[src/rtl/pipeline_hazard_ctrl_pkg.sv]
// Shared encodings, shadow-entry layouts and match helpers for the pipeline hazard controller.
// Forwarding-select encodings match the EX-stage operand muxes in the datapath.
package pipeline_hazard_ctrl_pkg;

    localparam logic [1:0] FWD_IDEX  = 2'b00;
    localparam logic [1:0] FWD_EXMEM = 2'b10;
    localparam logic [1:0] FWD_MEMWB = 2'b01;

    localparam int unsigned REG_W = 5;

    typedef logic [REG_W-1:0] reg_idx_t;

    typedef struct packed {
        logic     regwrite;
        logic     memread;
        reg_idx_t dest;
    } dst_info_t;

    // Nothing downstream of WB cares whether the retiring instruction was a load.
    typedef struct packed {
        logic     regwrite;
        reg_idx_t dest;
    } wb_info_t;

    typedef struct packed {
        reg_idx_t rs;
        reg_idx_t rt;
        logic     use_rs;
        logic     use_rt;
    } src_info_t;

    typedef struct packed {
        dst_info_t dst;
        src_info_t src;
    } ex_info_t;

    // $0 is hard-wired, so a write to it can never satisfy a read.
    function automatic logic reg_match(input logic     valid,
                                       input logic     regwrite,
                                       input reg_idx_t dest,
                                       input reg_idx_t src,
                                       input logic     use_src);
        return valid & regwrite & (dest != '0) & (dest == src) & use_src;
    endfunction

    function automatic logic [1:0] fwd_pick(input logic mem_hit, input logic wb_hit);
        if (mem_hit) begin
            return FWD_EXMEM;
        end
        if (wb_hit) begin
            return FWD_MEMWB;
        end
        return FWD_IDEX;
    endfunction

endpackage

[src/rtl/hazard_shadow_stage.sv]
// One shadow-scoreboard entry: a valid bit plus a payload that advances with the pipeline.
// A bubble loads the slot as invalid while still capturing the payload.
module hazard_shadow_stage #(
    parameter int unsigned W = 7
) (
    input  logic         Clk,
    input  logic         Reset,
    input  logic         i_load,
    input  logic         i_bubble,
    input  logic         i_valid,
    input  logic [W-1:0] i_data,
    output logic         o_valid,
    output logic [W-1:0] o_data
);

    logic         r_valid;
    logic [W-1:0] r_data;

    always_ff @(posedge Clk) begin
        if (Reset) begin
            r_valid <= 1'b0;
            r_data  <= '0;
        end else if (i_load) begin
            r_valid <= i_valid & ~i_bubble;
            r_data  <= i_data;
        end
    end

    assign o_valid = r_valid;
    assign o_data  = r_data;

endmodule

[src/rtl/pipeline_hazard_ctrl.sv]
// Hazard/sequencing controller for the 5-stage MIPS pipeline: stalls, flushes, EX forwarding
// selects and saturating stall/flush counters, driven from a shadow scoreboard of EX/MEM/WB.
module pipeline_hazard_ctrl
    import pipeline_hazard_ctrl_pkg::*;
#(
    parameter bit          FORWARD_EN    = 1'b1,
    parameter bit          RF_WRITE_THRU = 1'b1,
    parameter int unsigned CNT_W         = 32
) (
    input  logic             Clk,
    input  logic             Reset,
    input  logic             id_valid,
    input  logic [4:0]       id_rs,
    input  logic [4:0]       id_rt,
    input  logic             id_use_rs,
    input  logic             id_use_rt,
    input  logic             id_regwrite,
    input  logic             id_memread,
    input  logic [4:0]       id_writereg,
    input  logic             mem_br_taken,
    output logic             pc_write_en,
    output logic             ifid_write_en,
    output logic             ifid_flush,
    output logic             idex_bubble,
    output logic             exmem_flush,
    output logic [1:0]       fwd_a_sel,
    output logic [1:0]       fwd_b_sel,
    output logic [CNT_W-1:0] stall_cnt,
    output logic [CNT_W-1:0] flush_cnt
);

    localparam logic [CNT_W-1:0] CntOne = CNT_W'(1);

    ex_info_t  w_id_info;
    ex_info_t  w_ex_info;
    dst_info_t w_mem_info;
    wb_info_t  w_wb_next;
    wb_info_t  w_wb_info;
    logic      w_ex_valid;
    logic      w_mem_valid;
    logic      w_wb_valid;

    logic w_ex_hit_rs, w_ex_hit_rt;
    logic w_mem_hit_rs, w_mem_hit_rt;
    logic w_wb_hit_rs, w_wb_hit_rt;
    logic w_load_use;
    logic w_raw_ilk;
    logic w_raw_wb;
    logic w_stall;
    logic w_fa_mem, w_fa_wb, w_fb_mem, w_fb_wb;

    logic [CNT_W-1:0] r_stall_cnt;
    logic [CNT_W-1:0] r_flush_cnt;

    always_comb begin
        w_id_info.dst.regwrite = id_regwrite;
        w_id_info.dst.memread  = id_memread;
        w_id_info.dst.dest     = id_writereg;
        w_id_info.src.rs       = id_rs;
        w_id_info.src.rt       = id_rt;
        w_id_info.src.use_rs   = id_use_rs;
        w_id_info.src.use_rt   = id_use_rt;
        w_wb_next.regwrite     = w_mem_info.regwrite;
        w_wb_next.dest         = w_mem_info.dest;
    end

    hazard_shadow_stage #(.W($bits(ex_info_t))) u_ex_stage (
        .Clk      (Clk),
        .Reset    (Reset),
        .i_load   (1'b1),
        .i_bubble (w_stall | mem_br_taken),
        .i_valid  (id_valid),
        .i_data   (w_id_info),
        .o_valid  (w_ex_valid),
        .o_data   (w_ex_info)
    );

    hazard_shadow_stage #(.W($bits(dst_info_t))) u_mem_stage (
        .Clk      (Clk),
        .Reset    (Reset),
        .i_load   (1'b1),
        .i_bubble (mem_br_taken),
        .i_valid  (w_ex_valid),
        .i_data   (w_ex_info.dst),
        .o_valid  (w_mem_valid),
        .o_data   (w_mem_info)
    );

    hazard_shadow_stage #(.W($bits(wb_info_t))) u_wb_stage (
        .Clk      (Clk),
        .Reset    (Reset),
        .i_load   (1'b1),
        .i_bubble (1'b0),
        .i_valid  (w_mem_valid),
        .i_data   (w_wb_next),
        .o_valid  (w_wb_valid),
        .o_data   (w_wb_info)
    );

    always_comb begin
        w_ex_hit_rs  = reg_match(w_ex_valid, w_ex_info.dst.regwrite, w_ex_info.dst.dest,
                                 id_rs, id_use_rs);
        w_ex_hit_rt  = reg_match(w_ex_valid, w_ex_info.dst.regwrite, w_ex_info.dst.dest,
                                 id_rt, id_use_rt);
        w_mem_hit_rs = reg_match(w_mem_valid, w_mem_info.regwrite, w_mem_info.dest,
                                 id_rs, id_use_rs);
        w_mem_hit_rt = reg_match(w_mem_valid, w_mem_info.regwrite, w_mem_info.dest,
                                 id_rt, id_use_rt);
        w_wb_hit_rs  = reg_match(w_wb_valid, w_wb_info.regwrite, w_wb_info.dest,
                                 id_rs, id_use_rs);
        w_wb_hit_rt  = reg_match(w_wb_valid, w_wb_info.regwrite, w_wb_info.dest,
                                 id_rt, id_use_rt);

        w_load_use = (w_ex_hit_rs | w_ex_hit_rt) & w_ex_info.dst.memread;
        w_raw_ilk  = 1'b0;
        w_raw_wb   = 1'b0;
        if (!FORWARD_EN) begin
            w_raw_ilk = w_ex_hit_rs | w_ex_hit_rt | w_mem_hit_rs | w_mem_hit_rt;
        end
        if (!RF_WRITE_THRU) begin
            w_raw_wb = w_wb_hit_rs | w_wb_hit_rt;
        end
        // A taken branch flushes the consumer, so its stall is moot.
        w_stall = (w_load_use | w_raw_ilk | w_raw_wb) & id_valid & ~mem_br_taken;
    end

    always_comb begin
        w_fa_mem = w_ex_valid & ~w_mem_info.memread &
                   reg_match(w_mem_valid, w_mem_info.regwrite, w_mem_info.dest,
                             w_ex_info.src.rs, w_ex_info.src.use_rs);
        w_fb_mem = w_ex_valid & ~w_mem_info.memread &
                   reg_match(w_mem_valid, w_mem_info.regwrite, w_mem_info.dest,
                             w_ex_info.src.rt, w_ex_info.src.use_rt);
        w_fa_wb  = w_ex_valid &
                   reg_match(w_wb_valid, w_wb_info.regwrite, w_wb_info.dest,
                             w_ex_info.src.rs, w_ex_info.src.use_rs);
        w_fb_wb  = w_ex_valid &
                   reg_match(w_wb_valid, w_wb_info.regwrite, w_wb_info.dest,
                             w_ex_info.src.rt, w_ex_info.src.use_rt);
        fwd_a_sel = FWD_IDEX;
        fwd_b_sel = FWD_IDEX;
        if (FORWARD_EN) begin
            fwd_a_sel = fwd_pick(w_fa_mem, w_fa_wb);
            fwd_b_sel = fwd_pick(w_fb_mem, w_fb_wb);
        end
    end

    always_comb begin
        pc_write_en   = ~w_stall;
        ifid_write_en = ~w_stall;
        ifid_flush    = mem_br_taken;
        idex_bubble   = w_stall | mem_br_taken;
        exmem_flush   = mem_br_taken;
    end

    always_ff @(posedge Clk) begin
        if (Reset) begin
            r_stall_cnt <= '0;
            r_flush_cnt <= '0;
        end else begin
            if (w_stall && (r_stall_cnt != '1)) begin
                r_stall_cnt <= r_stall_cnt + CntOne;
            end
            if (mem_br_taken && (r_flush_cnt != '1)) begin
                r_flush_cnt <= r_flush_cnt + CntOne;
            end
        end
    end

    assign stall_cnt = r_stall_cnt;
    assign flush_cnt = r_flush_cnt;

endmodule
[config.mk]
export PLATFORM = ihp-sg13g2
export DESIGN_NAME = pipeline_hazard_ctrl
export DESIGN_NICKNAME = d
export VERILOG_FILES = /design/src/rtl/pipeline_hazard_ctrl_pkg.sv /design/src/rtl/hazard_shadow_stage.sv /design/src/rtl/pipeline_hazard_ctrl.sv
export SDC_FILE = /design/constraint.sdc
export NUM_CORES = 1
export LEC_CHECK = 0
export ABC_CLOCK_PERIOD_IN_PS = 2450
export BUFFER_PORTS_ARGS = -buffer_cell sg13g2_buf_4
export CORE_UTILIZATION = 55
export CTS_CLUSTER_DIAMETER = 120
export DETAILED_ROUTE_END_ITERATION = 10
export PLACE_DENSITY = 0.8
export SLEW_MARGIN = 20
export SYNTH_ARGS = -nofsm -noshare
export SYNTH_HDL_FRONTEND = slang
export SYNTH_SLANG_ARGS = --single-unit
[constraint.sdc]
create_clock -name Clk -period 2.45 [get_ports Clk]
set_clock_uncertainty 0.05 [all_clocks]
set_input_delay 0.245 -clock Clk [delete_from_list [all_inputs] [get_ports Clk]]
set_output_delay 0.245 -clock Clk [all_outputs]
set_load 0.01 [all_outputs]
==> results by group, run 1 <==
Run status
  – Outcome: finished, violations left
  – Failing checks: max-fanout violations

Synth
  – Syn avg cell area: 17.8 µm²
  – Post-synthesis sequential area ratio: 0.525
  – Compound-cell area share of the yosys netlist: 0.0267
  – Post-synthesis mux area share: 0.0236
  – Post-synthesis cell type count: 33
  – #FFs+latches synth: 99
  – Most common cell in the synthesized netlist: dfrbpq_1
  – Largest family of logic cells by synthesized area: simple AND/OR/NAND/NOR gates
  – Commonest cells post-synth: dfrbpq_1 (99), nor2_1 (54), nor2b_1 (50), xor2_1 (39), buf_1 (26)
  – XOR/XNOR Fraction of Synth Area: 0.0991
  – Share of the synthesized area in the top cell type: 0.525
  – Synthesized-area fraction occupied by and/or/nand/nor cells: 0.281
  – Yosys top cell by area: dfrbpq_1
  – Area of the mapped netlist: 9230 µm²
  – Mapped Cells: 518
  – Synth warnings: 1
  – Post-synth top flop: dfrbpq_1
  – Top post-synthesis cells by area: dfrbpq_1 (53%), xor2_1 (6.1%), nor2b_1 (4.9%)

Global routing
  – Largest net degree at the start of global routing: 17
  – Tot GR Track Use: 0.0849
  – First-pass GRT wire length: 26200 µm
  – Vias in the first global route: 4023
  – Initial antenna violation count: 0
  – Global-route congestion overflow total: 0

Pwr
  – Clock power share: 0.277
  – Worst VDD drop: 0.00297 V
  – Sw frac: 0.148
  – Total leakage power: 342 nW
  – Power Internal: 2.79 mW
  – Sequential Power Share: 0.679
  – Pwr dens: 275 nW/µm²
  – Comb power frac: 0.044
  – P_sw: 0.484 mW

Die
  – TAP cells: 0
  – # IOs: 96
  – Height of the die: 165 µm
  – Die Width: 165 µm
  – Core ar.: 16100 µm²
  – Die area: 27100 µm²
  – Initial Util: 0.573
  – Row count: 33

Final layout
  – Layout area overhead: 29.3%
  – Fill cells: 696
  – Fraction of layout cells with a size suffix above 1: 0.167
  – Nets: 760
  – Fin area: 11900 µm²
  – Ant diodes: 0

Clock tree
  – CTS Buf Count: 17
  – Max clock buf depth: 2
  – Number of clock sinks: 99
  – CTS clk-pin slew, worst paths: 40 ps
  – Hold buffer count at CTS: 2
  – Post-CTS Repair Setup Buffers: 0
  – TritonCTS clock tree: built
  – Worst skew pair latency: 330 ps
  – Post-CTS sizing: 0
  – H-tree depth: 4
  – CTS root buf: buf_4

Timing
  – Slew headroom: 0.838
  – Setup_tns: 0 ps
  – Setup WS post-layout: 335 ps
  – RSZ-0062 raised after global routing: false
  – Max Fclk: 473 MHz
  – Final Setup Violations: 0
  – Count of pins over their slew limit: 0
  – Fin crit period: 2110 ps
  – Crit share post-route: 0.863
  – Final hold violation count: 0
  – Max-fanout violation count: 1
  – Slew @ Worst Pin: 407 ps

Routing
  – DRC viols: 0
  – Drt total wl: 17100 µm
  – Vias: 4080
  – DRT iter0 DRCs: 231
  – DR vias/cell: 5.45
  – Wire per inst: 22.9 µm
  – Pre-Repair DR Iteration Count: 4
  – Routed Antenna Nets: 0

Place
  – Post-DP HPWL: 13200 µm
  – PortBufs: 95
  – DP Area: 11200 µm²
  – Placer congestion estimate: 0.517
  – Pre-CTS WS: 682 ps

Critical path
  – Worst path cell trace: dlygate4sd3_1 > buf_4 > xor2_1 > nor4_1 > a22oi_1 > nor2_1 > or2_1 > buf_4
  – CP bufs+invs: 3
  – Worst-path maximum fanout: 6
  – Largest delay share family, worst path: simple AND/OR/NAND/NOR gates
  – Required @ worst endpoint: 2150 ps
  – CP startpoint kind: input port
  – Worst path slowest cell: dlygate4sd3_1
  – Max stage delay on crit path: 380 ps
  – Type of the worst setup path: in -> out
  – CP most frequent cell: buf_4
  – Crit path arrival time: 1820 ps
  – Crit path capture type: output pin

Worst hold path
  – Worst hold path type: in -> reg

Job
  – Max Cap Viol: 0
-- through the flow --
step | instances | hold WS [ps] | utilization | total power, mW
2_1_floorplan | 616 | 204 | - | 2.32
3_3_place_gp | 699 | 212 | 0.693 | 2.37
3_5_place_dp | 699 | 216 | 0.693 | 2.37
4_1_cts | 731 | 1.01 | 0.724 | 3.28
5_1_grt | 748 | 1.64 | 0.741 | 3.38
6_report | 748 | 20.4 | 0.741 | 3.28
-- layout by cell type (no fill, tap or decap), drive strengths merged, types with 16 or more instances in the layout --
cell,instances
buf,136
dfrbpq,99
tiehi,99
nor2,55
nor2b,50
xor2,39
inv,26
nand3,25
xnor2,24
nand2,24
nor4,24
nand4,21
dlygate4sd3,19
a21oi,18
nor3,16
-- path summary, 6_finish.rpt --
kind | slack [ps] | startpoint | to | cells past startpoint
worst max-delay path | 340 | id_rs[2] | idex_bubble | 8
worst max register to register | 630 | flush_cnt[25]$_SDFFE_PP0P_ | flush_cnt[11]$_SDFFE_PP0P_ | 7
worst min-delay path | 20 | Reset | stall_cnt[11]$_SDFFE_PP0P_ | 2
worst min register to register | 220 | u_ex_stage.o_data[18]$_SDFF_PP0_ | u_mem_stage.o_data[6]$_SDFF_PP0_ | 1
-- routing by layer --
metal | wire [µm] | GRT usage | share of wire
Metal2 | 9810 | 0.236 | 0.57
Metal3 | 6540 | 0.116 | 0.38
Metal4 | 742 | 0.00135 | 0.043
Metal5 | 0 | 0 | 0
-- sequential cells by signal, summed over array words and instances (netlist names) --
| register | cells |
|---|---|
| flush_cnt | 32 |
| stall_cnt | 32 |
| u_ex_stage.o_data | 19 |
| u_ex_stage.o_valid | 1 |
| u_mem_stage.o_data | 7 |
| u_mem_stage.o_valid | 1 |
| u_wb_stage.o_data | 6 |
| u_wb_stage.o_valid | 1 |
-- kinds of logic after synthesis --
logic type      after synthesis
flops                        99
mux                          12
simple gates                267
compound gates               27
buf+inv                      49
xor+xnor                     63
other cells                   1
-- layout make-up --
| cell class | instances | area (µm²) | area share |
|---|---|---|---|
| tie cells | 99 | 719 | 0.0602 |
| clock inverters | 13 | 70.8 | 0.00593 |
| repair buffers | 138 | 1860 | 0.156 |
| multi-input cells | 369 | 3970 | 0.333 |
| clock buffers | 17 | 392 | 0.0328 |
| inverters | 13 | 70.8 | 0.00593 |
| flip-flops and latches | 99 | 4850 | 0.406 |
-- power by group through the flow --
stage | Sequential, mW | Combinational [mW] | Clock, mW
2_1_floorplan | 2.25 | 0.0763 | 0
3_3_place_gp | 2.25 | 0.116 | 0
3_5_place_dp | 2.25 | 0.120 | 0
4_1_cts | 2.23 | 0.122 | 0.932
5_1_grt | 2.23 | 0.160 | 0.997
6_report | 2.23 | 0.145 | 0.907
(Power assumes the default switching activity.)
==> inputs of run 2 (changes only) <==
--- a/config.mk
+++ b/config.mk
@@ -5,12 +5,12 @@
 export SDC_FILE = /design/constraint.sdc
 export NUM_CORES = 1
 export LEC_CHECK = 0
-export ABC_CLOCK_PERIOD_IN_PS = 2450
+export ABC_CLOCK_PERIOD_IN_PS = 1800
 export BUFFER_PORTS_ARGS = -buffer_cell sg13g2_buf_4
-export CORE_UTILIZATION = 55
+export CORE_UTILIZATION = 51
 export CTS_CLUSTER_DIAMETER = 120
 export DETAILED_ROUTE_END_ITERATION = 10
-export PLACE_DENSITY = 0.8
+export PLACE_DENSITY = 0.78
 export SLEW_MARGIN = 20
 export SYNTH_ARGS = -nofsm -noshare
 export SYNTH_HDL_FRONTEND = slang
==> constraint.sdc (replaced) <==
create_clock -name Clk -period 1.8 [get_ports Clk]
set_clock_uncertainty 0.05 [all_clocks]
set_input_delay 0.18 -clock Clk [delete_from_list [all_inputs] [get_ports Clk]]
set_output_delay 0.18 -clock Clk [all_outputs]
set_load 0.01 [all_outputs]
==> run 2 against run 1 <==
Compared with the run above:
- the run still ends with max-fanout violations unresolved
- core utilization decreased by 5.9 points
- critical path depth decreased by 1
- via count increased by 2.9%
- non-clock buffer count increased by 12
- clock power increased by 37%
- total power increased by 37%
- critical endpoint unchanged
==> results by group, run 2 (synthesis gave the netlist of run 1 again) <==
Timing
  – Final hold violation count: 0 (unchanged)
  – Slew headroom: 0.886 (+0.0486)
  – Final Setup Violations: 0 (unchanged)
  – Fin crit period: 1700 ps
  – Hold Slack: 35.0 ps (+14.5 ps)
  – Max-fanout violation count: 1 (unchanged)
  – Setup_tns: 0 ps (unchanged)
  – Count of pins over their slew limit: 0 (unchanged)
  – Slew @ Worst Pin: 285 ps (-122 ps)
  – Crit share post-route: 0.944
  – RSZ-0062 raised after global routing: false
  – Max Fclk: 588 MHz

Critical path
  – Worst R2R End: stall_cnt[27]$_SDFFE_PP0P_
  – CP startpoint kind: flop
  – Required @ worst endpoint: 1570 ps (-580 ps)
  – Crit path capture type: output pin
  – Crit path arrival time: 1470 ps (-350 ps)
  – Worst-path maximum fanout: 8 (+2)
  – R2r worst-path depth: 6 (-1)
  – Largest delay share family, worst path: simple AND/OR/NAND/NOR gates
  – Worst path cell trace: xor2_1 > nor4_1 > a22oi_1 > buf_2 > nor2_2 > or2_1 > buf_4
  – Max stage delay on crit path: 220 ps (-160 ps)
  – CP bufs+invs: 2 (-1)
  – Type of the worst setup path: reg -> out
  – Worst path slowest cell: dfrbpq_1
  – Number of cells on the critical path: 7 (-1)
  – R2r startpoint: stall_cnt[4]$_SDFFE_PP0P_
  – R2r setup slk: 140 ps (-490 ps)

Pwr
  – Pwr dens: 371 nW/µm² (+35%)
  – Worst VDD drop: 0.00285 V (-4.1%)
  – Total leakage power: 437 nW (+28%)

Global routing
  – Largest net degree at the start of global routing: 17 (unchanged)
  – Vias in the first global route: 4391 (+9.1%)
  – Initial antenna violation count: 0 (unchanged)
  – GR Layer Usage Metal2: 0.225 (-0.0113)
  – Metal3 Track Usage GR: 0.121 (+0.00518)
  – Most used routing layer: Metal2
  – Tot GR Track Use: 0.0840 (-0.000932)
  – GR Layer Usage Metal4: 0.00239 (+0.00104)
  – First-pass GRT wire length: 28000 µm (+6.7%)
  – Global-route congestion overflow total: 0 (unchanged)

Die
  – Die Width: 170 µm (+3.0%)
  – TAP cells: 0 (unchanged)
  – Initial Util: 0.521 (-0.0521)
  – Row count: 35 (+6.1%)
  – Height of the die: 170 µm (+3.0%)
  – Die area: 28700 µm² (+6.1%)
  – # IOs: 96 (unchanged)
  – Core ar.: 17700 µm² (+10%)

Routing
  – Drt total wl: 17200 µm (+0.44%)
  – Routed Antenna Nets: 0 (unchanged)
  – DR vias/cell: 5.53 (+1.3%)
  – Wire per inst: 22.6 µm (-1.1%)
  – DRT iter0 DRCs: 230 (-0.43%)
  – DRC viols: 0 (unchanged)
  – Vias: 4199 (+2.9%)
  – Pre-Repair DR Iteration Count: 4 (unchanged)

Place
  – PortBufs: 95 (unchanged)
  – Post-DP HPWL: 13100 µm (-0.71%)
  – Placer congestion estimate: 0.533 (+3.0%)
  – DP Area: 11200 µm² (+0.44%)

Final layout
  – Fraction of layout cells with a size suffix above 1: 0.171 (+0.00394)
  – Nets: 772 (+1.6%)
  – Fin area: 12100 µm² (+1.2%)
  – Layout area overhead: 30.9%
  – Ant diodes: 0 (unchanged)
  – Fill cells: 816 (+17%)
  – Commonest non-fill, non-tap cells in the layout: dfrbpq_1 (99), tiehi (99), buf_4 (96)
  – Area occupied by multi-input gates: 3990 µm² (+0.37%)
  – Area occupied by registers: 4850 µm² (unchanged)

Clock tree
  – Number of clock sinks: 99 (unchanged)
  – Worst skew pair latency: 340 ps (about the same)
  – H-tree depth: 4 (unchanged)
  – Max clock buf depth: 2 (unchanged)
  – CTS Buf Count: 17 (unchanged)
  – CTS clk-pin slew, worst paths: 40 ps (about the same)
  – CTS root buf: buf_4
  – TritonCTS clock tree: built

Job
  – Max Cap Viol: 0 (unchanged)

Run status
  – Outcome: finished, violations left
  – Failing checks: max-fanout violations

Worst hold path
  – Worst hold path type: in -> reg
  – WHS Endpoint: flush_cnt[0]$_SDFFE_PP0P_
  – Hold Path Depth: 3 (+1)
  – Worst hold start: mem_br_taken
==> run 2: area by class of cell <==
class	instances	share of cell area
tie	99	0.0595
inverter	13	0.00586
timing repair buffer	150	0.165
multi-input combinational	369	0.330
clock inverter	13	0.00586
clock buffer	17	0.0324
sequential	99	0.401
==> run 2: worst max-delay path by stage <==
stage,end,startpoint
global route,idex_bubble,u_ex_stage.o_data[13]$_SDFF_PP0_
floorplan,stall_cnt[27]$_SDFFE_PP0P_,stall_cnt[4]$_SDFFE_PP0P_
finish,idex_bubble,u_ex_stage.o_data[14]$_SDFF_PP0_
CTS,idex_bubble,u_ex_stage.o_data[14]$_SDFF_PP0_
global placement,stall_cnt[6]$_SDFFE_PP0P_,id_rs[2]
detailed placement,stall_cnt[27]$_SDFFE_PP0P_,stall_cnt[4]$_SDFFE_PP0P_
==> run 2: through the flow <==
step / total power, mW / cells / setup slack (ps) / utilization
floorplan: 3.16 / 616 / 324 / -
global placement: 3.22 / 705 / 214 / 0.633
detailed placement: 3.23 / 705 / 165 / 0.633
CTS: 4.50 / 758 / 1.06 / 0.680
global route: 4.61 / 760 / 24.5 / 0.682
finish: 4.48 / 760 / 101 / 0.682
==> run 2: per-layer routing <==
| layer | vias to the layer above | wire [µm] |
|---|---|---|
| Metal1 | 2221 | - |
| Metal2 | 1908 | 9890 |
| Metal3 | 70 | 6930 |
| Metal4 | 0 | 348 |
| Metal5 | - | 0 |
==> run 2: tightest hold or removal path, cell delays in order <==
cell,delay (ps)
buf_4,90
o21ai_1,90
nor2_1,30
==> run 2: timing repair <==
item	CTS	global route
endpoints found under the hold margin	22	0
gates resized for setup	0	2
pin swaps	1	1
setup buffers	1	2
setup endpoints to repair	1	3
hold buffers	23	0
==> run 2: report_power, final <==
part,internal (mW),switching [mW]
sequential,3.01,0.0223
clock,0.692,0.551
combinational,0.107,0.0949
total,3.81,0.668
